`config.mk`:
```
export PLATFORM = asap7
export DESIGN_NAME = gate_scheduler_flat
export DESIGN_NICKNAME = d
export VERILOG_FILES = /design/src/rtl/gate_sched_pkg.sv /design/src/rtl/gate_sched_if.sv /design/src/rtl/gate_scheduler_sat_counter.sv /design/src/rtl/gate_scheduler.sv /design/src/flat_wrapper.sv
export SDC_FILE = /design/constraint.sdc
export NUM_CORES = 1
export LEC_CHECK = 0
export BUFFER_PORTS_ARGS = -buffer_cell BUFx2_ASAP7_75t_R
export CAP_MARGIN = 20
export CORE_ASPECT_RATIO = 0.9
export CORE_MARGIN = 1.5
export CORE_UTILIZATION = 40
export CORNER = TC
export CTS_CLUSTER_SIZE = 40
export DETAILED_ROUTE_END_ITERATION = 12
export HOLD_SLACK_MARGIN = 6.0
export SYNTH_ARGS = -nofsm -noshare
export SYNTH_HDL_FRONTEND = slang
export SYNTH_HIERARCHICAL = 1
export SYNTH_MINIMUM_KEEP_SIZE = 0
export SYNTH_SLANG_ARGS = --single-unit
```
`constraint.sdc`:
```
# times in ps, capacitances in fF
create_clock -name clk -period 430 [get_ports clk]
set_input_delay 64.5 -clock clk [delete_from_list [all_inputs] [get_ports clk]]
set_output_delay 64.5 -clock clk [all_outputs]
set_load 1 [all_outputs]
```
`src/rtl/gate_sched_pkg.sv`:
```
// Shared types and constants for the gate scheduler.
// Optional statistics are enabled by defining GATE_SCHED_STATS_EN.
package gate_sched_pkg;

    typedef enum logic [2:0] {
        ST_IDLE      = 3'd0,
        ST_WAIT_NL   = 3'd1,
        ST_FETCH     = 3'd2,
        ST_OFFER     = 3'd3,
        ST_CYCLE_END = 3'd4,
        ST_DONE      = 3'd5
    } state_t;

    // Truth-table code of an XOR gate (free-XOR, no ciphertexts needed).
    localparam logic [3:0] XOR_CODE = 4'b0110;

    localparam int STAT_W = 32;

endpackage

```
`src/rtl/gate_sched_if.sv`:
```
// Bus between the garbling control / netlist store / engine and the scheduler.
// The master side is the environment; the scheduler uses the slave modport.
// Statistic signals exist only when GATE_SCHED_STATS_EN is defined.
interface gate_sched_if
    import gate_sched_pkg::*;
#(
    parameter int S = 14,
    parameter int C = 16
);
    logic         start;
    logic [C-1:0] num_cycles;
    logic         nl_done;
    logic [S-1:0] gate_size;
    logic [3:0]   g_logic;
    logic [S-1:0] rd_addr;
    logic         prep_next_cycle;
    logic         g_valid;
    logic         g_ready;
    logic [C-1:0] cycle_idx;
    logic         busy;
    logic         finished;
`ifdef GATE_SCHED_STATS_EN
    logic [STAT_W-1:0] xor_cnt;
    logic [STAT_W-1:0] nonxor_cnt;

    modport master (
        output start, num_cycles, nl_done, gate_size, g_logic, g_ready,
        input  rd_addr, prep_next_cycle, g_valid, cycle_idx, busy, finished,
        input  xor_cnt, nonxor_cnt
    );
    modport slave (
        input  start, num_cycles, nl_done, gate_size, g_logic, g_ready,
        output rd_addr, prep_next_cycle, g_valid, cycle_idx, busy, finished,
        output xor_cnt, nonxor_cnt
    );
`else
    modport master (
        output start, num_cycles, nl_done, gate_size, g_logic, g_ready,
        input  rd_addr, prep_next_cycle, g_valid, cycle_idx, busy, finished
    );
    modport slave (
        input  start, num_cycles, nl_done, gate_size, g_logic, g_ready,
        output rd_addr, prep_next_cycle, g_valid, cycle_idx, busy, finished
    );
`endif
endinterface

```
`src/rtl/gate_scheduler_sat_counter.sv`:
```
// Width-parameterised saturating counter with synchronous clear and enable.
module sat_counter #(
    parameter int W = 32
) (
    input  logic         clk,
    input  logic         rst,
    input  logic         clr,
    input  logic         en,
    output logic [W-1:0] q
);

    // Count up on enable, stick at all-ones, clear on reset or clr.
    always_ff @(posedge clk) begin
        if (rst || clr)
            q <= '0;
        else if (en && (q != '1))
            q <= q + W'(1);
    end

endmodule

```
`src/rtl/gate_scheduler.sv`:
```
// Gate scheduler: walks rd_addr over every gate of each garbled cycle,
// offers each descriptor to the engine through valid/ready, pulses
// prep_next_cycle at the end of each cycle and finished at session end.
// Define GATE_SCHED_STATS_EN to add xor_cnt / nonxor_cnt statistics.
module gate_scheduler
    import gate_sched_pkg::*;
#(
    parameter int S = 14,
    parameter int C = 16
) (
    input  logic        clk,
    input  logic        rst,
    gate_sched_if.slave bus
);

    state_t       state_q, state_d;
    logic [S-1:0] rd_addr_q, rd_addr_d;
    logic [S-1:0] gate_size_q, gate_size_d;
    logic [C-1:0] cycle_idx_q, cycle_idx_d;
    logic [C-1:0] num_cyc_q, num_cyc_d;
    logic         start_acc;
    logic         accept;
    logic         last_gate;
    logic         last_cycle;

    assign start_acc  = (state_q == ST_IDLE) && bus.start;
    assign accept     = (state_q == ST_OFFER) && bus.g_ready;
    // gate_size_q is never 0 in OFFER and num_cyc_q never 0 in CYCLE_END,
    // so the -1 cannot wrap where these are used.
    assign last_gate  = (rd_addr_q == gate_size_q - S'(1));
    assign last_cycle = (cycle_idx_q == num_cyc_q - C'(1));

    // State and datapath registers.
    always_ff @(posedge clk) begin
        if (rst) begin
            state_q     <= ST_IDLE;
            rd_addr_q   <= '0;
            gate_size_q <= '0;
            cycle_idx_q <= '0;
            num_cyc_q   <= '0;
        end else begin
            state_q     <= state_d;
            rd_addr_q   <= rd_addr_d;
            gate_size_q <= gate_size_d;
            cycle_idx_q <= cycle_idx_d;
            num_cyc_q   <= num_cyc_d;
        end
    end

    // Next-state and next-datapath decode.
    always_comb begin
        state_d     = state_q;
        rd_addr_d   = rd_addr_q;
        gate_size_d = gate_size_q;
        cycle_idx_d = cycle_idx_q;
        num_cyc_d   = num_cyc_q;
        case (state_q)
            ST_IDLE: begin
                if (start_acc) begin
                    num_cyc_d   = bus.num_cycles;
                    cycle_idx_d = '0;
                    state_d     = ST_WAIT_NL;
                end
            end
            ST_WAIT_NL: begin
                // Zero-cycle session is decided on the latched count.
                if (num_cyc_q == '0) begin
                    state_d = ST_DONE;
                end else if (bus.nl_done) begin
                    gate_size_d = bus.gate_size;
                    rd_addr_d   = '0;
                    state_d     = (bus.gate_size != '0) ? ST_FETCH : ST_CYCLE_END;
                end
            end
            ST_FETCH: begin
                state_d = ST_OFFER;
            end
            ST_OFFER: begin
                if (accept) begin
                    if (last_gate) begin
                        state_d = ST_CYCLE_END;
                    end else begin
                        rd_addr_d = rd_addr_q + S'(1);
                        state_d   = ST_FETCH;
                    end
                end
            end
            ST_CYCLE_END: begin
                if (last_cycle) begin
                    state_d = ST_DONE;
                end else begin
                    cycle_idx_d = cycle_idx_q + C'(1);
                    state_d     = ST_WAIT_NL;
                end
            end
            ST_DONE: begin
                state_d = ST_IDLE;
            end
            default: begin
                state_d = ST_IDLE;
            end
        endcase
    end

    assign bus.rd_addr         = rd_addr_q;
    assign bus.cycle_idx       = cycle_idx_q;
    assign bus.g_valid         = (state_q == ST_OFFER);
    assign bus.prep_next_cycle = (state_q == ST_CYCLE_END);
    assign bus.finished        = (state_q == ST_DONE);
    assign bus.busy            = (state_q != ST_IDLE);

`ifdef GATE_SCHED_STATS_EN
    logic is_xor;
    assign is_xor = (bus.g_logic == XOR_CODE);

    sat_counter #(.W(STAT_W)) u_xor_cnt (
        .clk (clk),
        .rst (rst),
        .clr (start_acc),
        .en  (accept && is_xor),
        .q   (bus.xor_cnt)
    );

    sat_counter #(.W(STAT_W)) u_nonxor_cnt (
        .clk (clk),
        .rst (rst),
        .clr (start_acc),
        .en  (accept && !is_xor),
        .q   (bus.nonxor_cnt)
    );
`else
    logic unused_g_logic;
    assign unused_g_logic = ^bus.g_logic;
`endif

endmodule

```
`src/flat_wrapper.sv`:
```
// flat-port wrapper written by rule: the top's interface ports become plain ports
module gate_scheduler_flat import gate_sched_pkg::*;
#(
    parameter int S = 14,
    parameter int C = 16
)
  (clk, rst, bus_start, bus_num_cycles, bus_nl_done, bus_gate_size, bus_g_logic, bus_g_ready, bus_rd_addr, bus_prep_next_cycle, bus_g_valid, bus_cycle_idx, bus_busy, bus_finished);
  gate_sched_if #(.S(S), .C(C)) bus_i ();
  input  logic clk;
  input  logic rst;
  input wire logic [$bits(bus_i.start)-1:0] bus_start;
  input wire logic [$bits(bus_i.num_cycles)-1:0] bus_num_cycles;
  input wire logic [$bits(bus_i.nl_done)-1:0] bus_nl_done;
  input wire logic [$bits(bus_i.gate_size)-1:0] bus_gate_size;
  input wire logic [$bits(bus_i.g_logic)-1:0] bus_g_logic;
  input wire logic [$bits(bus_i.g_ready)-1:0] bus_g_ready;
  output wire logic [$bits(bus_i.rd_addr)-1:0] bus_rd_addr;
  output wire logic [$bits(bus_i.prep_next_cycle)-1:0] bus_prep_next_cycle;
  output wire logic [$bits(bus_i.g_valid)-1:0] bus_g_valid;
  output wire logic [$bits(bus_i.cycle_idx)-1:0] bus_cycle_idx;
  output wire logic [$bits(bus_i.busy)-1:0] bus_busy;
  output wire logic [$bits(bus_i.finished)-1:0] bus_finished;
  assign bus_i.start = bus_start;
  assign bus_i.num_cycles = bus_num_cycles;
  assign bus_i.nl_done = bus_nl_done;
  assign bus_i.gate_size = bus_gate_size;
  assign bus_i.g_logic = bus_g_logic;
  assign bus_i.g_ready = bus_g_ready;
  assign bus_rd_addr = bus_i.rd_addr;
  assign bus_prep_next_cycle = bus_i.prep_next_cycle;
  assign bus_g_valid = bus_i.g_valid;
  assign bus_cycle_idx = bus_i.cycle_idx;
  assign bus_busy = bus_i.busy;
  assign bus_finished = bus_i.finished;
  gate_scheduler #(.S(S), .C(C)) u_core (.clk(clk), .rst(rst), .bus(bus_i));
endmodule
```
# Yosys cells after proc, flatten, opt, wreduce, memory -nomap -nowiden
# Index checks and enable logic that the tools add are counted.
[totals]
out_inout_bits = 34
ff_bits = 63
wordCells = 53
memories = 0
rom_bits = 0
ram_bits = 0
latchBits = 0
in_bits = 39
[classes]
n_reduce_logical = 13
eq_ne = 14
shift = 0
div_mod_pow = 0
mux = 16
n_lt_le_gt_ge = 0
mul = 0
n_addsub = 4
bitwise_logic = 1
[op_table]
columns = ["cell", "count"]
rows = [
  ["14-bit 2-to-1 mux", 4],
  ["16-bit 2-to-1 mux", 2],
  ["16-bit case mux with 2 select lines", 1],
  ["14-bit case mux with 2 select lines", 1],
  ["3-bit 2-to-1 mux", 7],
  ["16-bit by 1-bit adder with 16-bit output, second input constant", 1],
  ["16-bit == test", 1],
  ["16-bit logical NOT", 1],
  ["16-bit by 1-bit subtractor with 16-bit output, second input constant", 1],
  ["3-bit case mux with 5 select lines", 1],
  ["14-bit by 1-bit adder with 14-bit output, second input constant", 1],
  ["14-bit == test", 1],
  ["14-bit nonzero test", 1],
  ["14-bit by 1-bit subtractor with 14-bit output, second input constant", 1],
  ["3-bit AND reduction", 3],
  ["2-bit inequality test, second input constant", 4],
  ["3-bit by 2-bit == test with 1-bit output, second input constant", 2],
  ["3-bit == test, second input constant", 2],
  ["5-bit AND reduction", 1],
  ["2-bit by 1-bit inequality test with 1-bit output, second input constant", 2],
  ["2-bit nonzero test", 2],
  ["3-bit by 1-bit == test with 1-bit output, second input constant", 1],
  ["3-bit logical NOT", 1],
  ["3-bit by 2-bit inequality test with 1-bit output, second input constant", 1],
  ["other kinds (4)", 5],
]

# Depth between registers and ports, before layout
# Gate-level depths: netlist (run 1).
[depth]
word_depth = 5
mapped_depth = 11
mapped_depth_nobuf = 8

# Worst setup path before layout (run 1)
# No wires, ideal clock.
[synth_path]
kind = "reg-to-reg"
start = "reg u_core.gate_size_q[0]"
end = "reg u_core.rd_addr_q[4] (netlist: u_core/bus.rd_addr[4])"
path_buffers = 2
arrival_ps = 399.5
period_less_slack_ps = 420.3
slack_ps = 9.7
setup_ps = 20.7
required_time_ps = 409.3
path_stages_with_launch = 11
path_cell_list = "DFFHQNx1 > AND4x1 > BUFx3 > AND4x1 > AND3x1 > XNOR2x2 > OR5x1 > AO22x2 > BUFx6f > OA211x2 > OAI21x1"
[synth_between]
elab_chain_len = 4
[synth_lines]
columns = ["item", "line_no", "rtl"]
rows = [
  ["from (decl)", "gate_scheduler.sv:18", "logic [S-1:0] gate_size_q, gate_size_d;"],
  ["from (signal assigned)", "gate_scheduler.sv:44", "gate_size_q <= gate_size_d;"],
  ["14-bit by 1-bit subtractor with 14-bit output", "gate_scheduler.sv:30", "assign last_gate = (rd_addr_q == gate_size_q - S'(1));"],
  ["14-bit == test", "gate_scheduler.sv:30", ""],
  ["2-bit inequality test (no line)", "n/a", ""],
  ["5-bit AND reduction (no line)", "n/a", ""],
  ["to (signal assigned)", "gate_scheduler.sv:43", "rd_addr_q <= rd_addr_d;"],
  ["to (decl)", "gate_scheduler.sv:17", "logic [S-1:0] rd_addr_q, rd_addr_d;"],
]
# No other way between the ends.
# A chain may end at the register's enable or synchronous reset.

# Worst setup path in the final report (run 1)
[layout_path]
start = "reg u_core.gate_size_q[3]"
end = "reg u_core.rd_addr_q[6] (netlist: u_core/bus.rd_addr[6])"
# The elaborated chain is that of the path after synthesis.

==> flow_metrics.tcl, run 1 <==
set metrics [dict create \
    setup_violating_endpoint_count_in_the_final_report 0 \
    p_leak_nw 66.5 \
    synth_area_um2 64.1 \
    report.final.slew_viol_count 0 \
    rsz0062_at_grt "no" \
    min_tclk_post_route_ps 413 \
    final_cells 674 \
    worstSkewPairLatency_ps 63 \
    synth-main-ff-cell "DFFHQNx1_ASAP7_75t_R" \
    totalNegativeSetupSlack_ps 0 \
    start_util_pct 40.6 \
    cts.sinks 63 \
    horizontal_die_dimension_um 16.3 \
    pwr_density_cell_nw_per_um2 7000 \
    syn-instance-count 509 \
    die-area_um2 245 \
    timing.final.hold_violations 0 \
    critical_path_peak_fanout 12 \
    netlist.top_cell.by_area "DFFHQNx1_ASAP7_75t_R" \
    final_net_count 620 \
    first_global_vias 4588 \
    drt-total-wl_um 1430 \
    cts.clk_slew.worst_paths_ps 21 \
    finish.utilization_pct 46.1 \
    grt_start_max_net_pins 45 \
    holdBufCountCts 0 \
    core_um2 158 \
    post_synth_and_or_nand_nor_area_fraction_pct 28.6 \
    hpwlAfterDp_um 1080 \
    fmax_mhz 2420 \
    grt.total_usage_pct 7.06 \
    drt_iter0_markers 135 \
    synth_async_sr_flop_share_pct 0 \
    required_ps 488 \
    num_rows 44 \
    synth_comb_area_leader "simple AND/OR/NAND/NOR gates" \
    final_weighted_congestion_in_routability_driven_placement 0.519 \
    setup_slack_ps 16.6 \
    worst_pin_slew_ps 178 \
    post-place-ws_ps 20.6 \
    max-cap-violations 0 \
    vias 5019 \
    vias_per_cell 7.45 \
    max-vdd-ir-drop_mv 1.83 \
    area.growth.synth_to_final_pct 13.6 \
    avgSynthCellArea_um2 0.126 \
    synth_cell_types 38 \
    total_power_consumption_of_the_routed_design_mw 0.510 \
    period_share_pct 96.1 \
    post_synthesis_xor_xnor_area_fraction_pct 10.0 \
    synth-seq-cells 63 \
    floorplan.io_pins 73 \
    yosysTopAreaCellShare_pct 28.7 \
    final.setup_skew_ps 3.85 \
    ctsResizeCount 0 \
    cts.htree.levels 3 \
    clockBufferDepth 2 \
    post_route_cells_drive_above_1_share_pct 42.5 \
    critPathLaunchType "flop" \
    synth_area_leaders "DFFHQNx1_ASAP7_75t_R 29%, OA211x2_ASAP7_75t_R 8.4%, XNOR2x2_ASAP7_75t_R 6.5%, NAND2x1_ASAP7_75t_R 5.3%, INVx1_ASAP7_75t_R 3.9%" \
    post_synthesis_net_count 548 \
    cts_setup_buffers 0 \
    hold_class "input port to flop" \
    register_area_um2 18.4 \
    fillerInstances 849 \
    slew-limit-headroom_pct 44.4 \
    wire_length_of_the_first_global_routing_pass_um 2250 \
    multiInputGateArea_um2 40.1 \
    critPathKind "flop to flop" \
    num_antenna_cells 0 \
    sort_of_element_at_the_end_of_the_critical_path "flop" \
    run_status "finished, final reports clean" \
    fp.dieH_um 15.0 \
    route.detailed.drc 0 \
    ys_warn_count 33 \
    total_gr_overflow 0 \
    layout_commonest_cell "BUFx2_ASAP7_75t_R" \
    worst_ep_arrival_time_ps 472 \
    ant_nets 0 \
    io_buffers 68 \
    synth_compound_gate_area_share_pct 23.9 \
    cts_made_buffers 9 \
    placedCellCount 658 \
    portion_of_the_post_synthesis_area_used_by_sequential_elements_pct 28.7 \
    wl_per_cell_um 2.12 \
    most-common-layout-cells "68 x BUFx2_ASAP7_75t_R, 63 x DFFHQNx1_ASAP7_75t_R, 57 x INVx1_ASAP7_75t_R, 46 x OA211x2_ASAP7_75t_R, 39 x NAND2x1_ASAP7_75t_R" \
    iteration_count_of_the_initial_detailed_routing_pass 4 \
    root_buffer "BUFx4_ASAP7_75t_R" \
    synth_fa_ha_area_share_pct 0 \
    tritoncts "built" \
]
## worst max-delay path: stages, from the launching register on
cell and delay, ps:
DFFHQNx1_ASAP7_75t_R 64, AND4x1_ASAP7_75t_R 54, AND4x1_ASAP7_75t_R 48, AND3x1_ASAP7_75t_R 29, XNOR2x2_ASAP7_75t_R 35, OR5x1_ASAP7_75t_R 51
BUFx3_ASAP7_75t_R 26, NAND2x1_ASAP7_75t_R 45, OR5x1_ASAP7_75t_R 43, OAI21x1_ASAP7_75t_R 12
## state kept, by name (all words and copies together) (netlist names)
signal,count
u_core/state_q,3
u_core/bus.rd_addr,14
u_core/gate_size_q,14
u_core/num_cyc_q,16
u_core/bus.cycle_idx,16
## per-stage QoR
stage                     instance area, um^2  hold slack (ps)
after floorplan                          64.1             67.6
after global placement                   71.0             75.3
after detailed placement                 71.0             76.2
after CTS                                72.8             29.1
after global routing                     72.8             25.6
final                                    72.8             31.4
## path summary, 6_finish.rpt
check	start	to	slack [ps]	depth (start not counted)
max	u_core/gate_size_q[3]	u_core/bus.rd_addr[6]	17	9
min	bus_num_cycles[1]	u_core/num_cyc_q[1]	31	2
max reg2reg	u_core/gate_size_q[3]	u_core/bus.rd_addr[6]	17	9
min reg2reg	u_core/bus.cycle_idx[13]	u_core/bus.cycle_idx[13]	75	1
## where the power goes
group / total (mW) / leakage, nW / switching [mW] / internal, mW
clock: 0.134 / 2.14 / 0.0647 / 0.0692
sequential: 0.202 / 14.0 / 0.0128 / 0.189
combinational: 0.174 / 50.4 / 0.0805 / 0.0931
## cell usage after synthesis, drive strengths merged (17+ instances only)
library cell and count:
AND3 24, BUF 36, OA211 46, OAI21 17, INV 57, AO21 21, OR2 27, NAND2 39
OR4 18, OR3 24, DFFHQN 63, XNOR2 27
## final cells by class
type	instances	share of cell area, %
Multi-Input combinational cell	353	55.1
Clock inverter	1	0.100
Tap cell	88	3.52
Timing Repair Buffer	97	10.3
Inverter	57	3.42
Sequential cell	63	25.2
Clock buffer	15	2.34
## cell families (layout without fill, tap and decap cells)
logic type / Yosys count / after routing
simple gates: 186 / 186
compound gates: 127 / 127
buf+inv: 93 / 170
flops: 63 / 63
xor+xnor: 40 / 40
## metal layers
metal | vias to the layer above | global-route usage (%) | wire, um
M1 | 1962 | - | -
M2 | 2729 | 17.3 | 633
M3 | 269 | 12.5 | 628
M4 | 59 | 1.94 | 105
M5 | 0 | 2.88 | 61
M6 | 0 | 0 | 0
M7 | - | 0 | 0
No activity file was read; power rests on OpenSTA's default activity.
==> run 2, diff against run 1 <==
--- a/config.mk
+++ b/config.mk
@@ -5,7 +5,7 @@
 export SDC_FILE = /design/constraint.sdc
 export NUM_CORES = 1
 export LEC_CHECK = 0
-export BUFFER_PORTS_ARGS = -buffer_cell BUFx2_ASAP7_75t_R
+export BUFFER_PORTS_ARGS = -buffer_cell BUFx3_ASAP7_75t_R
 export CAP_MARGIN = 20
 export CORE_ASPECT_RATIO = 0.9
 export CORE_MARGIN = 1.5
==> run 2 against run 1 <==
Sequential power is essentially flat. Via count shrank 2.3%. Total power shrank 1.8%. Combinational power is essentially flat. Final cell count shrank 0.15%. Wire length shrank 1.3%. Largest power group unchanged. Worst setup slack gained 3.2 ps. Worst hold slack lost 0.085 ps. Sequential cell count is the same. Critical path depth is the same. Largest cell class unchanged.
==> flow_metrics.tcl, run 2 (same netlist as run 1, synthesis figures left out) <==
set metrics [dict create \
    period_share_pct 95.4 \
    min_tclk_post_route_ps 410 \
    crit_cells 9 \
    core_um2 158 \
    rsz0062_at_grt "no" \
    vias_per_cell 7.29 \
    critical-path-slowest-cell "DFFHQNx1_ASAP7_75t_R" \
    post-place-ws_ps 17.8 \
    floorplan.io_pins 73 \
    totalNegativeSetupSlack_ps 0 \
    cts.htree.levels 3 \
    holdBufCountCts 0 \
    total_gr_overflow 0 \
    worst_ep_arrival_time_ps 457 \
    run_status "finished, final reports clean" \
    final_net_count 620 \
    wl_per_cell_um 2.10 \
    fillerInstances 866 \
    critPathKind "flop to flop" \
    critical_path_buf_inv_count 1 \
    cts.sinks 63 \
    register_area_um2 18.4 \
    cp_cell_sequence "AND4x1, AND5x2, XNOR2x2, NOR2x1, AND5x1, AND4x2, BUFx3, AOI211x1, OAI22x1" \
    wire_length_of_the_first_global_routing_pass_um 2220 \
    drt_iter0_markers 179 \
    cts_made_buffers 9 \
    fp.dieH_um 15.0 \
    multiInputGateArea_um2 40.2 \
    reg2reg_depth 9 \
    cp_slowest_stage_delay_ps 67 \
    vias 4904 \
    grt_start_max_net_pins 46 \
    cts.clk_slew.worst_paths_ps 20 \
    first_global_vias 4512 \
    timing.final.hold_violations 0 \
    post_route_cells_drive_above_1_share_pct 42.6 \
    worstSkewPairLatency_ps 63 \
    ctsResizeCount 0 \
    fmax_mhz 2440 \
    ant_nets 0 \
    p_leak_nw 69.7 \
    die-area_um2 245 \
    iteration_count_of_the_initial_detailed_routing_pass 3 \
    final_weighted_congestion_in_routability_driven_placement 0.525 \
    num_rows 44 \
    hold_path_depth 2 \
    drt-total-wl_um 1410 \
    grt.total_usage_pct 6.98 \
    hpwlAfterDp_um 1090 \
    slew-limit-headroom_pct 55.2 \
    io_buffers 68 \
    area.growth.synth_to_final_pct 14.8 \
    most-common-layout-cells "97 x BUFx3_ASAP7_75t_R, 63 x DFFHQNx1_ASAP7_75t_R, 57 x INVx1_ASAP7_75t_R, 46 x OA211x2_ASAP7_75t_R, 39 x NAND2x1_ASAP7_75t_R" \
    num_antenna_cells 0 \
    tritoncts "built" \
    max-vdd-ir-drop_mv 1.57 \
    cp_top_family "simple AND/OR/NAND/NOR gates" \
    root_buffer "BUFx4_ASAP7_75t_R" \
    setup_violating_endpoint_count_in_the_final_report 0 \
    cts_setup_buffers 0 \
    worst_pin_slew_ps 143 \
    final.setup_skew_ps 3.87 \
    horizontal_die_dimension_um 16.3 \
    layout_commonest_cell "BUFx3_ASAP7_75t_R" \
    required_ps 476 \
    max-cap-violations 0 \
    total_power_consumption_of_the_routed_design_mw 0.500 \
    hold_class "input port to flop" \
    report.final.slew_viol_count 0 \
    pwr_density_cell_nw_per_um2 6800 \
    critPathLaunchType "flop" \
    sort_of_element_at_the_end_of_the_critical_path "flop" \
    critical_path_peak_fanout 14 \
    setup_slack_ps 19.8 \
    start_util_pct 40.6 \
    clockBufferDepth 2 \
    route.detailed.drc 0 \
]
run 2: cell types whose count changed in the layout (fill, tap and decap cells not counted):
cell | before | now
BUFx3_ASAP7_75t_R | 29 | 97
INVx3_ASAP7_75t_R | 1 | 0
NOR2x1_ASAP7_75t_R | 6 | 5
BUFx4f_ASAP7_75t_R | 5 | 1
BUFx2_ASAP7_75t_R | 68 | 4
NOR2x2_ASAP7_75t_R | 0 | 1
run 2: worst paths after layout:
path              slack (ps)                startpoint                        to
setup / recovery          20       u_core/num_cyc_q[3]   u_core/bus.cycle_idx[8]
hold / removal            31         bus_num_cycles[1]       u_core/num_cyc_q[1]
setup reg to reg          20       u_core/num_cyc_q[3]   u_core/bus.cycle_idx[8]
hold reg to reg           75  u_core/bus.cycle_idx[13]  u_core/bus.cycle_idx[13]
run 2: cell type report:
| cell class | count | share of cell area, % |
|---|---|---|
| Inverter | 57 | 3.39 |
| Clock buffer | 15 | 2.08 |
| Multi-Input combinational cell | 353 | 54.6 |
| Timing Repair Buffer | 97 | 11.5 |
| Sequential cell | 63 | 25.0 |
| Tap cell | 88 | 3.49 |
run 2: where the power goes:
group | internal, mW | switching (mW) | total, mW
logic | 0.0955 | 0.0803 | 0.176
registers | 0.189 | 0.0125 | 0.202
clock network | 0.0605 | 0.0620 | 0.122
total | 0.346 | 0.155 | 0.500
run 2: metal layers:
metal / GRT usage, % / wire (um)
M2: 17.5 / 639
M3: 12.0 / 617
M4: 1.91 / 95
M5: 2.82 / 59
M6: 0 / 0
M7: 0 / 0
run 2: per-stage QoR:
stage | hold slack [ps] | instance area [um^2] | utilization, % | instances
3_3_place_gp | 75.3 | 72.0 | 45.6 | 658
3_5_place_dp | 75.8 | 72.0 | 45.6 | 658
6_report | 31.3 | 73.6 | 46.6 | 673
5_1_grt | 25.2 | 73.6 | 46.6 | 673
4_1_cts | 28.3 | 73.5 | 46.6 | 673
2_1_floorplan | 67.6 | 64.1 | - | 509
==> run 3, diff against run 2 <==
--- a/config.mk
+++ b/config.mk
@@ -11,9 +11,11 @@
 export CORE_MARGIN = 1.5
 export CORE_UTILIZATION = 40
 export CORNER = TC
+export CTS_BUF_LIST = BUFx8_ASAP7_75t_R BUFx16f_ASAP7_75t_R
 export CTS_CLUSTER_SIZE = 40
 export DETAILED_ROUTE_END_ITERATION = 12
 export HOLD_SLACK_MARGIN = 6.0
+export SKIP_LAST_GASP = 1
 export SYNTH_ARGS = -nofsm -noshare
 export SYNTH_HDL_FRONTEND = slang
 export SYNTH_HIERARCHICAL = 1
==> run 3 against run 2 <==
Worst hold slack improved by 11 ps. Highest routed layer unchanged. Sequential share of layout area is 0.15 points lower. Critical endpoint unchanged. Fmax decreased by 0.23%.
==> flow_metrics.tcl, run 3 (same netlist as run 1, synthesis figures left out) <==
set metrics [dict create \
    slew-limit-headroom_pct 56.3 \
    design_area_um2 74.1 \
    iteration_count_of_the_initial_detailed_routing_pass 3 \
    post_route_cells_drive_above_1_share_pct 41.9 \
    wirelength_m2_um 639 \
    final_cells 673 \
    setup_slack_ps 18.9 \
    critPathKind "flop to flop" \
    hold_class "input port to flop" \
    placedCellCount 658 \
    post-place-ws_ps 17.8 \
    pwr_density_cell_nw_per_um2 7100 \
    period_share_pct 95.6 \
    critical-path-slowest-cell "DFFHQNx1_ASAP7_75t_R" \
    fp.dieH_um 15.0 \
    core_um2 158 \
    max-cap-violations 0 \
    cts_setup_buffers 0 \
    ant_nets 0 \
    m4_length_um 97 \
    totalNegativeSetupSlack_ps 0 \
    hpwlAfterDp_um 1090 \
    io_buffers 68 \
    area.growth.synth_to_final_pct 15.5 \
    hold-worst-slack_ps 42.0 \
    num_antenna_cells 0 \
    fmax_mhz 2430 \
    setup_violating_endpoint_count_in_the_final_report 0 \
    num_rows 44 \
    cts.htree.levels 3 \
    layout_commonest_cell "BUFx3_ASAP7_75t_R" \
    root_buffer "BUFx8_ASAP7_75t_R" \
    floorplan.io_pins 73 \
    regToRegStartpoint "u_core/num_cyc_q[3]" \
    vias_per_cell 7.38 \
    report.final.slew_viol_count 0 \
    run_status "finished, final reports clean" \
    regToRegEndpoint "u_core/bus.cycle_idx[8]" \
    drt-total-wl_um 1420 \
    reg2reg_depth 9 \
    horizontal_die_dimension_um 16.3 \
    route.detailed.drc 0 \
    final_weighted_congestion_in_routability_driven_placement 0.525 \
    cp_cell_sequence "AND4x1, AND5x2, XNOR2x2, NOR2x1, AND5x1, AND4x2, BUFx3, AOI211x1, OAI22x1" \
    p_leak_nw 70.4 \
    required_ps 465 \
    die-area_um2 245 \
    clockBufferDepth 2 \
    worst_pin_slew_ps 140 \
    min_tclk_post_route_ps 411 \
    cp_slowest_stage_delay_ps 65 \
    critical_path_peak_fanout 14 \
    worst_ep_arrival_time_ps 446 \
    drt_iter0_markers 152 \
    rsz0062_at_grt "no" \
    wl_per_cell_um 2.10 \
    detailed_place.area_um2 72.0 \
    cts.sinks 63 \
    first_global_vias 4513 \
    cts_made_buffers 9 \
    critPathLaunchType "flop" \
    reg2reg_slack_ps 19 \
    grt.total_usage_pct 6.99 \
    tritoncts "built" \
    start_util_pct 40.6 \
    worst_setup_path_startpoint "u_core/num_cyc_q[3]" \
    final_net_count 620 \
    final.setup_skew_ps 2.99 \
    timing.critical_path.to "u_core/bus.cycle_idx[8]" \
    most-common-layout-cells "97 x BUFx3_ASAP7_75t_R, 63 x DFFHQNx1_ASAP7_75t_R, 61 x INVx1_ASAP7_75t_R, 46 x OA211x2_ASAP7_75t_R, 39 x NAND2x1_ASAP7_75t_R" \
    sort_of_element_at_the_end_of_the_critical_path "flop" \
    grt_start_max_net_pins 46 \
    cts.clk_slew.worst_paths_ps 14 \
    max-vdd-ir-drop_mv 1.80 \
    timing.final.hold_violations 0 \
    total_gr_overflow 0 \
    worstSkewPairLatency_ps 53 \
    wire_length_of_the_first_global_routing_pass_um 2220 \
    m3_wirelength_um 621 \
    vias 4970 \
]
## run 3: critical path: cells and delay by family, from the launching register on
kind                      cells  cell delay (ps)
xor gates and xnor gates      1               43
DFF                           1               65
AOI/OAI and AO/OA             2               33
and+or+nand+nor               5              218
buffers and inverters         1               31
## run 3: timing repair
item,4_1_cts,5_1_grt
setup endpoints to repair,0,4
resized for setup,0,1
hold buffers,0,0
## run 3: layout make-up
class | count | area (um^2)
flip-flops and latches | 63 | 18.4
clock buffers | 10 | 1.75
well taps | 88 | 2.57
multi-input cells | 353 | 40.2
inverters | 57 | 2.49
clock inverters | 5 | 0.233
fillers | 860 | 83.8
repair buffers | 97 | 8.49
## run 3: power by group
part | switching (mW) | internal, mW | leakage, nW
logic | 0.0805 | 0.0955 | 53.9
clock network | 0.0650 | 0.0808 | 2.54
registers | 0.0125 | 0.191 | 14.0
## run 3: metal layers
layer | vias to the layer above | part of all wire [%] | track usage (%)
M7 | - | 0 | 0
M6 | 0 | 0 | 0
M5 | 0 | 4.0 | 2.77
M4 | 56 | 6.9 | 1.91
M3 | 220 | 44 | 12.1
M2 | 2733 | 45 | 17.5
M1 | 1961 | - | -
## run 3: stage by stage
stage | util, % | power [mW]
final | 46.9 | 0.526
after global routing | 46.9 | 0.543
after CTS | 46.9 | 0.528
after detailed placement | 45.6 | 0.385
after global placement | 45.6 | 0.383
after floorplan | - | 0.361
## run 3: worst min-delay path by stage
stage | startpoint | end | slack [ps] | cells after the start
after floorplan | u_core/bus.cycle_idx[13] | u_core/bus.cycle_idx[13] | 68 | 1
after global placement | u_core/bus.cycle_idx[13] | u_core/bus.cycle_idx[13] | 75 | 1
after CTS | bus_num_cycles[1] | u_core/num_cyc_q[1] | 40 | 2
after detailed placement | u_core/bus.cycle_idx[13] | u_core/bus.cycle_idx[13] | 76 | 1
final | bus_num_cycles[1] | u_core/num_cyc_q[1] | 42 | 2
after global routing | bus_num_cycles[3] | u_core/num_cyc_q[3] | 39 | 2
